### src/rtl/address_demux2.sv
// Two-destination address demultiplexer with a one-entry skid buffer per output.
// Optional per-destination transfer counters are built when ADDRESS_DEMUX2_STATS_EN is defined.
module address_demux2 #(
  parameter int unsigned ADDR_WIDTH = 11
) (
  input  logic                  CLK,
  input  logic                  RST,
  input  logic [ADDR_WIDTH-1:0] IADDR,
  input  logic                  IVALID,
  input  logic                  SELECT,
  output logic                  IREADY,
  output logic [ADDR_WIDTH-1:0] OADDR1,
  output logic [ADDR_WIDTH-1:0] OADDR2,
  output logic                  OVALID1,
  output logic                  OVALID2,
  input  logic                  OREADY1,
  input  logic                  OREADY2
`ifdef ADDRESS_DEMUX2_STATS_EN
  ,
  output logic [15:0]           CNT1,
  output logic [15:0]           CNT2
`endif
);

  localparam int unsigned CNT_W = 16;

  typedef enum logic {
    EMPTY = 1'b0,
    FULL  = 1'b1
  } buf_state_e;

  buf_state_e            state1_q, state1_d;
  buf_state_e            state2_q, state2_d;
  logic [ADDR_WIDTH-1:0] oaddr1_q, oaddr1_d;
  logic [ADDR_WIDTH-1:0] oaddr2_q, oaddr2_d;

  logic ready1_c;
  logic ready2_c;
  logic in_xfer1_c;
  logic in_xfer2_c;
  logic out_xfer1_c;
  logic out_xfer2_c;

  // A buffer can accept when empty or when it is being drained on this edge.
  always_comb begin
    ready1_c    = (state1_q == EMPTY) || OREADY1;
    ready2_c    = (state2_q == EMPTY) || OREADY2;
    IREADY      = SELECT ? ready2_c : ready1_c;
    in_xfer1_c  = IVALID && !SELECT && ready1_c;
    in_xfer2_c  = IVALID &&  SELECT && ready2_c;
    out_xfer1_c = (state1_q == FULL) && OREADY1;
    out_xfer2_c = (state2_q == FULL) && OREADY2;
  end

  // Destination 1 buffer next state.
  always_comb begin
    state1_d = state1_q;
    oaddr1_d = oaddr1_q;
    case (state1_q)
      EMPTY: begin
        if (in_xfer1_c) begin
          state1_d = FULL;
          oaddr1_d = IADDR;
        end
      end
      FULL: begin
        if (in_xfer1_c) begin
          state1_d = FULL;
          oaddr1_d = IADDR;
        end else if (out_xfer1_c) begin
          state1_d = EMPTY;
        end
      end
      default: state1_d = EMPTY;
    endcase
  end

  // Destination 2 buffer next state.
  always_comb begin
    state2_d = state2_q;
    oaddr2_d = oaddr2_q;
    case (state2_q)
      EMPTY: begin
        if (in_xfer2_c) begin
          state2_d = FULL;
          oaddr2_d = IADDR;
        end
      end
      FULL: begin
        if (in_xfer2_c) begin
          state2_d = FULL;
          oaddr2_d = IADDR;
        end else if (out_xfer2_c) begin
          state2_d = EMPTY;
        end
      end
      default: state2_d = EMPTY;
    endcase
  end

  always_ff @(posedge CLK or posedge RST) begin
    if (RST) begin
      state1_q <= EMPTY;
      state2_q <= EMPTY;
      oaddr1_q <= '0;
      oaddr2_q <= '0;
    end else begin
      state1_q <= state1_d;
      state2_q <= state2_d;
      oaddr1_q <= oaddr1_d;
      oaddr2_q <= oaddr2_d;
    end
  end

  assign OVALID1 = (state1_q == FULL);
  assign OVALID2 = (state2_q == FULL);
  assign OADDR1  = oaddr1_q;
  assign OADDR2  = oaddr2_q;

`ifdef ADDRESS_DEMUX2_STATS_EN
  logic [CNT_W-1:0] cnt1_q, cnt1_d;
  logic [CNT_W-1:0] cnt2_q, cnt2_d;

  // Saturating per-destination accepted-transfer counters.
  always_comb begin
    cnt1_d = cnt1_q;
    cnt2_d = cnt2_q;
    if (in_xfer1_c && (cnt1_q != {CNT_W{1'b1}})) begin
      cnt1_d = cnt1_q + CNT_W'(1);
    end
    if (in_xfer2_c && (cnt2_q != {CNT_W{1'b1}})) begin
      cnt2_d = cnt2_q + CNT_W'(1);
    end
  end

  always_ff @(posedge CLK or posedge RST) begin
    if (RST) begin
      cnt1_q <= '0;
      cnt2_q <= '0;
    end else begin
      cnt1_q <= cnt1_d;
      cnt2_q <= cnt2_d;
    end
  end

  assign CNT1 = cnt1_q;
  assign CNT2 = cnt2_q;
`endif

endmodule

### config.mk
export PLATFORM = ihp-sg13g2
export DESIGN_NAME = address_demux2
export DESIGN_NICKNAME = d
export VERILOG_FILES = /design/src/rtl/address_demux2.sv
export SDC_FILE = /design/constraint.sdc
export NUM_CORES = 1
export LEC_CHECK = 0
export CAP_MARGIN = 20
export CORE_AREA = 18 18 81 84
export DETAILED_ROUTE_END_ITERATION = 8
export DIE_AREA = 0 0 99 102
export DONT_BUFFER_PORTS = 1
export MAX_ROUTING_LAYER = Metal4
export PLACE_DENSITY = 0.57
export SLEW_MARGIN = 10
export SYNTH_ARGS = -nofsm -noshare
export SYNTH_HDL_FRONTEND = slang
export SYNTH_SLANG_ARGS = --single-unit
### constraint.sdc
create_clock -name CLK -period 1 [get_ports CLK]
set_input_delay 0.05 -clock CLK [delete_from_list [all_inputs] [get_ports CLK]]
set_output_delay 0.05 -clock CLK [all_outputs]
set_load 0.01 [all_outputs]
# Yosys cells after proc, flatten, opt, wreduce, memory -nomap -nowiden
# Cells that the tools add are included.
# op_classes
muxes	11
bitwise_logic	2
n_reduce_logical	9
# ops
op	n
11-bit 2-to-1 mux	2
1-bit 2-to-1 mux	7
1-bit logical AND	6
1-bit case mux with 2 select lines	2
1-bit logical OR	2
1-bit NOT	2
1-bit zero test	1
# word_totals
register_bits	24
in_bits	17
output_inout_bits	25

# Longest topological paths before layout
# Gate-level depths: netlist of run 1.
# logic_depth
ltp_word	5
ltp_mapped	4
depth_no_buf	3

# Worst setup path before layout of run 1
# Ideal clock, no wire load.
# synth_timing
kind	register -> register
from	register state2_q (netlist: OVALID2)
to	register oaddr2_q[0] (netlist: OADDR2[0])
setup_ps	122
arrival_time_ps	671
t_required_ps	878
path_slack_ps	207
path_stages_with_launch	5
cell_sequence	dfrbpq_1 nor2b_1 nor2_1 buf_4 mux2_1
# synth_between
elab_chain_cells	3
# synth_rtl
element	line	text
start: declaration	33	buf_state_e state2_q, state2_d;
start signal: assignment	109	state2_q <= state2_d;
1-bit NOT	--	
1-bit logical OR	47	ready2_c = (state2_q == EMPTY) || OREADY2;
1-bit logical AND	50	in_xfer2_c = IVALID && SELECT && ready2_c;
end signal: assignment	111	oaddr2_q <= oaddr2_d;
end: declaration	35	logic [ADDR_WIDTH-1:0] oaddr2_q, oaddr2_d;
# No other way between the ends.
# A chain may end at the register's enable or synchronous reset.

# Worst setup path in the final report of run 1
# layout_timing
from	register state2_q (netlist: OVALID2)
to	register state2_q (netlist: OVALID2)
# layout_between
elab_chain_cells	5
elab_cells_between_ends	8
classes_between	mux: 4; bitwise: 1; reduce/logical: 3
# layout_rtl
element	line	text
1-bit NOT	--	
1-bit logical OR	47	
1-bit logical AND	50	
1-bit 2-to-1 mux, on equally long branches	90, 84	
1-bit case mux with 2 select lines *	82	case (state2_q)
via state2_d	33	
# The timed path passes the listed nets; every way through them passes the cells marked *.

==> out/metrics.yaml, run 1 <==
leakagePower_nw: 140
hp-class: "input port to asynchronous set/reset pin"
hold_viol: 0
drv_cap: 0
synth_area_mm2: 0.00169
die_x_um: 99
num_vias: 531
p_int_w: 0.00171
worst_pin_slew_ns: 0.225
grt_pass1_vias: 640
taps: 0
die_y_um: 102
power_switching_share_pct: 16.8
min_period_ns: 0.927
synth.ff_latch_count: 24
period_share_pct: 92.7
rsz0062_at_grt: "no"
critPathArrivalTime_ns: 1.01
setup_viol: 0
syn-instance-count: 59
drt-initial-drc-count: 27
worstSetupEndpointType: "flip-flop"
clkSinkCount: 24
drive_gt1_share_pct: 9.52
wl_metal3_mm: 1.50
antenna_left: 0
peakVddDrop_mv: 5.78
synth-compound-area-share_pct: 1.07
yosysTopAreaCellShare_pct: 69.4
grt-ovfl-total: 0
die_area_mm2: 0.0101
final-max-slew-violation-count: 0
multi_input_comb_area_um2: 483
routed_wl_mm: 2.98
seq_power_share_pct: 77.2
tns_ns: 0
finalClockSkew_ns: 0.00329
cts_root_buf: "buf_2"
critical_path_required_ns: 1.08
synth_top_area_cell: "dfrbpq_1"
synth-xor-area-share_pct: 0
wl_per_cell_um: 35.4
max_freq_ghz: 1.08
cts_htree_levels: 2
initial_core_util_pct: 42.3
netSwitchingPower_w: 0.000344
synth_comb_area_leader: "multiplexers"
synth_area_leaders: "dfrbpq_1, mux2_1, buf_4"
via_per_inst: 6.32
dp_hpwl_mm: 2.30
fill_cells: 213
synth_seq_area_share_pct: 69.4
antenna_found_initial: 0
regArea_mm2: 0.00118
outcome: "completed"
drtPass1Iterations: 3
clk_latency_ns: 0.19
area_growth_pct: 18.8
antenna_cells: 0
p_clk_share_pct: 13.7
wl_metal2_mm: 1.48
slew_headroom_pct: 91.0
p_per_area_mw_per_mm2: 1020
clk_pin_slew_ns: 0.07
pwr-share-comb_pct: 9.1
grt_max_degree: 9
cp_max_fo: 3
synth-simple-area-share_pct: 3.64
drc_errors: 0
rows: 17
yosys_warnings: 1
ys_types: 11
grt_usage_pct: 6.11
cts_made_buffers: 5
core_mm2: 0.00401
synth_fp_nets: 76
design.portCount: 42
fanout_violations: 0
port_buffers: 0
path_class: "flip-flop to flip-flop"
power_w: 0.00205
muxShareOfSynthArea_pct: 23.6
gp_congestion: 0.615
clock_path_buffers: 2
grt_pass1_wl_mm: 4.55
synth_area_per_cell_um2: 28.7
cts_tree: "built"
wl_metal4_um: 2
layout.nets: 103
post-route-util_pct: 50.2
startpoint_type: "flip-flop"
cell families after synthesis:
family | Yosys count
and+or+nand+nor | 7
muxes | 22
DFF | 24
AOI/OAI and AO/OA | 2
buffers and inverters | 4
metrics by stage:
stage / setup slack, ns / cell area (µm²) / std cells / hold slack (ns)
4_1_cts: 0.0374 / 2010 / 84 / 0.0810
5_1_grt: 0.0304 / 2010 / 84 / 0.0731
3_3_place_gp: 0.157 / 1720 / 64 / 0.137
6_report: 0.0727 / 2010 / 84 / 0.0844
3_5_place_dp: 0.150 / 1720 / 64 / 0.147
2_1_floorplan: 0.207 / 1690 / 59 / 0.131
final timing paths:
| kind | slack (ns) | start | to | cells past startpoint |
|---|---|---|---|---|
| max in group asynchronous | 0.62 | RST | OADDR2[8] | 2 |
| min | 0.08 | RST | OVALID1 | 1 |
| min reg2reg | 0.36 | OADDR1[0] | OADDR1[0] | 1 |
| max | 0.07 | OVALID2 | OVALID2 | 3 |
| max reg2reg | 0.07 | OVALID2 | OVALID2 | 3 |
| min in group CLK | 0.18 | SELECT | IREADY | 1 |
flip-flops by register name, indices dropped and copies added, names as in the netlist:
signal,flops
OADDR1,11
OADDR2,11
OVALID1,1
OVALID2,1
placed cells by master, fill, tap and decap left out:
| master | instances |
|---|---|
| nand2_1 | 1 |
| o21ai_1 | 1 |
| inv_1 | 2 |
| dlygate4sd3_1 | 15 |
| nor2b_2 | 1 |
| mux2_1 | 22 |
| dfrbpq_1 | 24 |
| a21oi_1 | 1 |
| nand3b_1 | 1 |
| buf_1 | 5 |
| nor2_1 | 2 |
| buf_2 | 7 |
| nand2b_1 | 2 |
power groups by stage:
stage                     logic (W)  registers (W)  clock network, W
after floorplan            0.000125        0.00157                 0
after global placement     0.000139        0.00161                 0
after detailed placement   0.000141        0.00161                 0
after CTS                  0.000187        0.00159          0.000298
after global routing       0.000203        0.00160          0.000330
final                      0.000186        0.00158          0.000282
synthesized netlist by cell type (all sizes together):
master,n
a21oi,1
buf,2
dfrbpq,24
inv,2
mux2,22
nand2,1
nand2b,2
nand3b,1
nor2,2
nor2b,1
o21ai,1
worst max-delay path, cell delays in order (launching register included):
cell and delay (ns):
dfrbpq_1 0.23, nor2b_2 0.14, nand2b_1 0.08, dlygate4sd3_1 0.36
cell type report:
class	instances	area share (%)
timing repair buffer	22	14.9
sequential	24	58.4
inverter	2	0.541
clock buffer	5	2.25
multi-input combinational	31	24.0
timing repair:
| action | 4_1_cts | 5_1_grt |
|---|---|---|
| endpoints found under the hold margin | 24 | 0 |
| gates resized for setup | 0 | 1 |
| hold buffers | 15 | 0 |
| setup endpoints to repair | 0 | 1 |
| setup buffers | 0 | 0 |
metal layers:
metal | up-vias | GRT usage (%) | share of wire, %
Metal4 | 0 | 0 | 0.067
Metal5 | - | - | 0
Metal3 | 2 | 8.25 | 50
Metal2 | 256 | 9.50 | 50
Metal1 | 273 | - | -
(Power assumes the default switching activity.)
==> run 2, diff against run 1 <==
--- a/config.mk
+++ b/config.mk
@@ -7,6 +7,7 @@
 export LEC_CHECK = 0
 export CAP_MARGIN = 20
 export CORE_AREA = 18 18 81 84
+export CTS_BUF_LIST = sg13g2_buf_8
 export DETAILED_ROUTE_END_ITERATION = 8
 export DIE_AREA = 0 0 99 102
 export DONT_BUFFER_PORTS = 1
==> out/metrics.yaml, run 2 (synthesis results as in run 1) <==
setup_viol: 0
tns_ns: 0
worst_pin_slew_ns: 0.224
grt_pass1_wl_mm: 4.38
power_switching_share_pct: 15.9
die_area_mm2: 0.0101
cp_max_fo: 7
layout.nets: 89
startpoint_type: "flip-flop"
finalClockSkew_ns: 0.000822
hold_start: "IVALID"
p_per_area_mw_per_mm2: 1250
p_clk_share_pct: 25.1
antenna_left: 0
drt-initial-drc-count: 14
rows: 17
r2r_setup_slack_ns: 0.15
multi_input_comb_area_um2: 479
initial_core_util_pct: 42.3
hp-class: "input port to flip-flop"
clk_pin_slew_ns: 0.03
critPathArrivalTime_ns: 0.88
area_growth_pct: 9.42
cts_tree: "built"
wl_per_cell_um: 41.2
peakVddDrop_mv: 3.50
rr_startpoint: "OVALID1"
final-instance-count-excl-fill: 70
via_per_inst: 6.97
clock_path_buffers: 2
final_common_cell: "dfrbpq_1"
outcome: "completed"
rr_endpoint: "OADDR1[6]"
clk_latency_ns: 0.14
drive_gt1_share_pct: 10.0
die_x_um: 99
grt_usage_pct: 5.96
placed_cells: 64
antenna_cells: 0
num_vias: 488
seq_power_share_pct: 68.7
critical_path_required_ns: 1.02
grt-ovfl-total: 0
p_int_w: 0.00195
core_mm2: 0.00401
whs_endpoint: "OVALID1"
rr_worst_depth: 4
design.portCount: 42
max_freq_ghz: 1.17
regArea_mm2: 0.00118
taps: 0
cts_htree_levels: 2
path_class: "flip-flop to flip-flop"
fill_cells: 227
min_period_ns: 0.855
drc_errors: 0
pwr-share-comb_pct: 6.2
port_buffers: 0
clkSinkCount: 24
die_y_um: 102
hold_viol: 0
grt_max_degree: 9
grt_pass1_vias: 592
cts_made_buffers: 5
final-max-slew-violation-count: 0
holdPathStages: 2
cts_setup_buffers: 0
drtPass1Iterations: 2
cts_root_buf: "buf_8"
netSwitchingPower_w: 0.000369
leakagePower_nw: 146
slew_headroom_pct: 91.1
final_cell_mix: "dfrbpq_1, mux2_1, buf_8, buf_1"
dp_hpwl_mm: 2.30
period_share_pct: 85.5
routed_wl_mm: 2.88
worstSetupEndpointType: "flip-flop"
antenna_found_initial: 0
gp_congestion: 0.615
fanout_violations: 0
rsz0062_at_grt: "no"
drv_cap: 0
## run 2: metrics by stage
step	cell area [µm²]	hold slack, ns	util [%]	setup slack (ns)	power [W]
after CTS	1850	0.00641	46.2	0.126	0.00235
after global routing	1850	0.0286	46.2	0.0664	0.00241
after floorplan	1690	0.131	-	0.207	0.00170
final	1850	0.0196	46.2	0.145	0.00232
after global placement	1720	0.137	42.9	0.157	0.00175
after detailed placement	1720	0.147	42.9	0.150	0.00176
## run 2: worst max-delay path, stage by stage, from the launching register on
cell and delay (ns):
dfrbpq_1 0.21, nand2b_1 0.11, nand3b_1 0.08, buf_2 0.15, mux2_1 0.18
## run 2: area by class of cell
class | instances | area share [%]
Timing Repair Buffer | 8 | 3.82
Clock buffer | 5 | 6.36
Inverter | 2 | 0.587
Multi-Input combinational cell | 31 | 25.8
Sequential cell | 24 | 63.4
## run 2: power groups by stage
stage                     clock (W)  combinational, W  sequential [W]
after floorplan                   0          0.000125         0.00157
after global placement            0          0.000139         0.00161
after detailed placement          0          0.000141         0.00161
after CTS                  0.000601          0.000146         0.00161
after global routing       0.000635          0.000159         0.00162
final                      0.000583          0.000144         0.00160
## run 2: repair_timing
| action | CTS | global route |
|---|---|---|
| hold buffers | 1 | 0 |
| endpoints found under the hold margin | 1 | 0 |
| gates resized for setup | 0 | 0 |
## run 2: per-layer routing
metal | share of wire, % | GRT usage, % | vias up | routed length [µm]
Metal5 | 0 | - | - | 0
Metal4 | 0 | 0 | 0 | 0
Metal3 | 51 | 8.29 | 0 | 1480
Metal2 | 49 | 8.98 | 240 | 1400
Metal1 | - | - | 248 | -
## run 2: worst max-delay path by stage
stage                      endpoint  slack [ns]    start  depth (start not counted)
after global placement    OADDR1[3]        0.16  OVALID1                          4
final                     OADDR1[6]        0.15  OVALID1                          4
after CTS                 OADDR2[1]        0.13  OVALID2                          4
after detailed placement  OADDR2[6]        0.15  OVALID2                          4
after global routing      OADDR2[6]        0.07  OVALID2                          4
after floorplan           OADDR2[0]        0.21  OVALID2                          4
==> run 3, diff against run 2 <==
--- a/config.mk
+++ b/config.mk
@@ -6,13 +6,12 @@
 export NUM_CORES = 1
 export LEC_CHECK = 0
 export CAP_MARGIN = 20
-export CORE_AREA = 18 18 81 84
+export CORE_AREA = 17 17 80 83
 export CTS_BUF_LIST = sg13g2_buf_8
 export DETAILED_ROUTE_END_ITERATION = 8
-export DIE_AREA = 0 0 99 102
+export DIE_AREA = 0 0 97 100
 export DONT_BUFFER_PORTS = 1
 export MAX_ROUTING_LAYER = Metal4
-export PLACE_DENSITY = 0.57
 export SLEW_MARGIN = 10
 export SYNTH_ARGS = -nofsm -noshare
 export SYNTH_HDL_FRONTEND = slang
==> out/metrics.yaml, run 3 (synthesis results as in run 1) <==
die_x_um: 97
max_freq_ghz: 1.11
cp_max_fo: 6
critical_path_required_ns: 1.02
cp_cell_sequence: "nor2b_1 > nor2_1 > buf_1 > mux2_1"
num_vias: 455
clk_pin_slew_ns: 0.03
p_per_area_mw_per_mm2: 1250
cts_resized: 0
cts_setup_buffers: 0
finalClockSkew_ns: 0.00266
critPathArrivalTime_ns: 0.92
hold_viol: 0
crit_slowest_cell: "dfrbpq_1"
wl_per_cell_um: 41.1
layout.nets: 89
core_mm2: 0.00377
leakagePower_nw: 132
grt_pass1_wl_mm: 4.26
via_per_inst: 6.50
setup_viol: 0
worst_pin_slew_ns: 0.220
startpoint_type: "flip-flop"
taps: 0
cts_root_buf: "buf_8"
drv_cap: 0
clkSinkCount: 24
grt_max_degree: 9
period_share_pct: 89.8
die_area_mm2: 0.00970
path_class: "flip-flop to flip-flop"
cts_made_buffers: 5
power_switching_share_pct: 15.9
fanout_violations: 0
final_common_cell: "dfrbpq_1"
rows: 16
grt-ovfl-total: 0
path_buf_inv: 1
netSwitchingPower_w: 0.000369
final-max-slew-violation-count: 0
cp_top_family: "flip-flops"
p_clk_share_pct: 25.0
outcome: "completed"
antenna_found_initial: 0
grt_pass1_vias: 498
drive_gt1_share_pct: 8.57
min_period_ns: 0.898
area_growth_pct: 9.31
pwr-share-comb_pct: 6.1
initial_core_util_pct: 44.9
dp_hpwl_mm: 2.36
tns_ns: 0
drc_errors: 0
final_cell_mix: "dfrbpq_1, mux2_1, buf_1"
gp_congestion: 0.608
routed_wl_mm: 2.88
clk_latency_ns: 0.14
p_int_w: 0.00195
peakVddDrop_mv: 5.67
design.portCount: 42
path_depth: 4
port_buffers: 0
hp-class: "input port to flip-flop"
drt-initial-drc-count: 10
grt_usage_pct: 6.29
drtPass1Iterations: 2
seq_power_share_pct: 68.9
cts_tree: "built"
clock_path_buffers: 2
cts_hold_buf: 1
cts_htree_levels: 2
antenna_cells: 0
rr_worst_depth: 4
antenna_left: 0
slowest_delay_ns: 0.20
worstSetupEndpointType: "flip-flop"
holdPathStages: 2
rsz0062_at_grt: "no"
power_w: 0.00232
slew_headroom_pct: 91.2
die_y_um: 100
run 3: cell types whose count changed in the layout (fill, tap and decap cells not counted):
cell	previous run	this run
buf_1	5	6
buf_2	2	1
run 3: stage by stage:
step / hold WS (ns) / setup slack, ns / instances / instance area (µm²) / util [%]
after global placement: 0.133 / 0.123 / 64 / 1720 / 45.5
after floorplan: 0.131 / 0.207 / 59 / 1690 / -
final: 0.0331 / 0.102 / 70 / 1850 / 49.1
after CTS: 0.0220 / 0.0848 / 70 / 1850 / 49.1
after global routing: 0.0291 / 0.0208 / 70 / 1850 / 49.1
after detailed placement: 0.144 / 0.0860 / 64 / 1720 / 45.5
run 3: layout make-up:
class                   instances  area, µm²
inverters                       2       10.9
repair buffers                  8       68.9
multi-input cells              31        479
flip-flops and latches         24       1180
fillers                       204       1920
clock buffers                   5        118
run 3: final timing paths:
path | from | slack (ns) | to
setup / recovery | OVALID2 | 0.10 | OADDR2[2]
min in group asynchronous | RST | 0.10 | OADDR2[9]
setup reg to reg | OVALID2 | 0.10 | OADDR2[2]
hold reg to reg | OADDR2[9] | 0.35 | OADDR2[9]
hold / removal | IVALID | 0.03 | OVALID1
max in group asynchronous | RST | 0.61 | OADDR1[7]
run 3: layer usage:
layer | up-vias | global-route usage, % | routed length, µm
Metal1 | 251 | - | -
Metal3 | 0 | 6.95 | 1260
Metal4 | 0 | 0 | 0
Metal2 | 204 | 11.7 | 1620
Metal5 | - | - | 0
run 3: power by group through the flow:
stage / sequential (W) / combinational [W] / clock (W)
after detailed placement: 0.00162 / 0.000142 / 0
after CTS: 0.00161 / 0.000144 / 0.000590
final: 0.00160 / 0.000143 / 0.000580
after global placement: 0.00161 / 0.000137 / 0
after global routing: 0.00162 / 0.000155 / 0.000630
after floorplan: 0.00157 / 0.000125 / 0
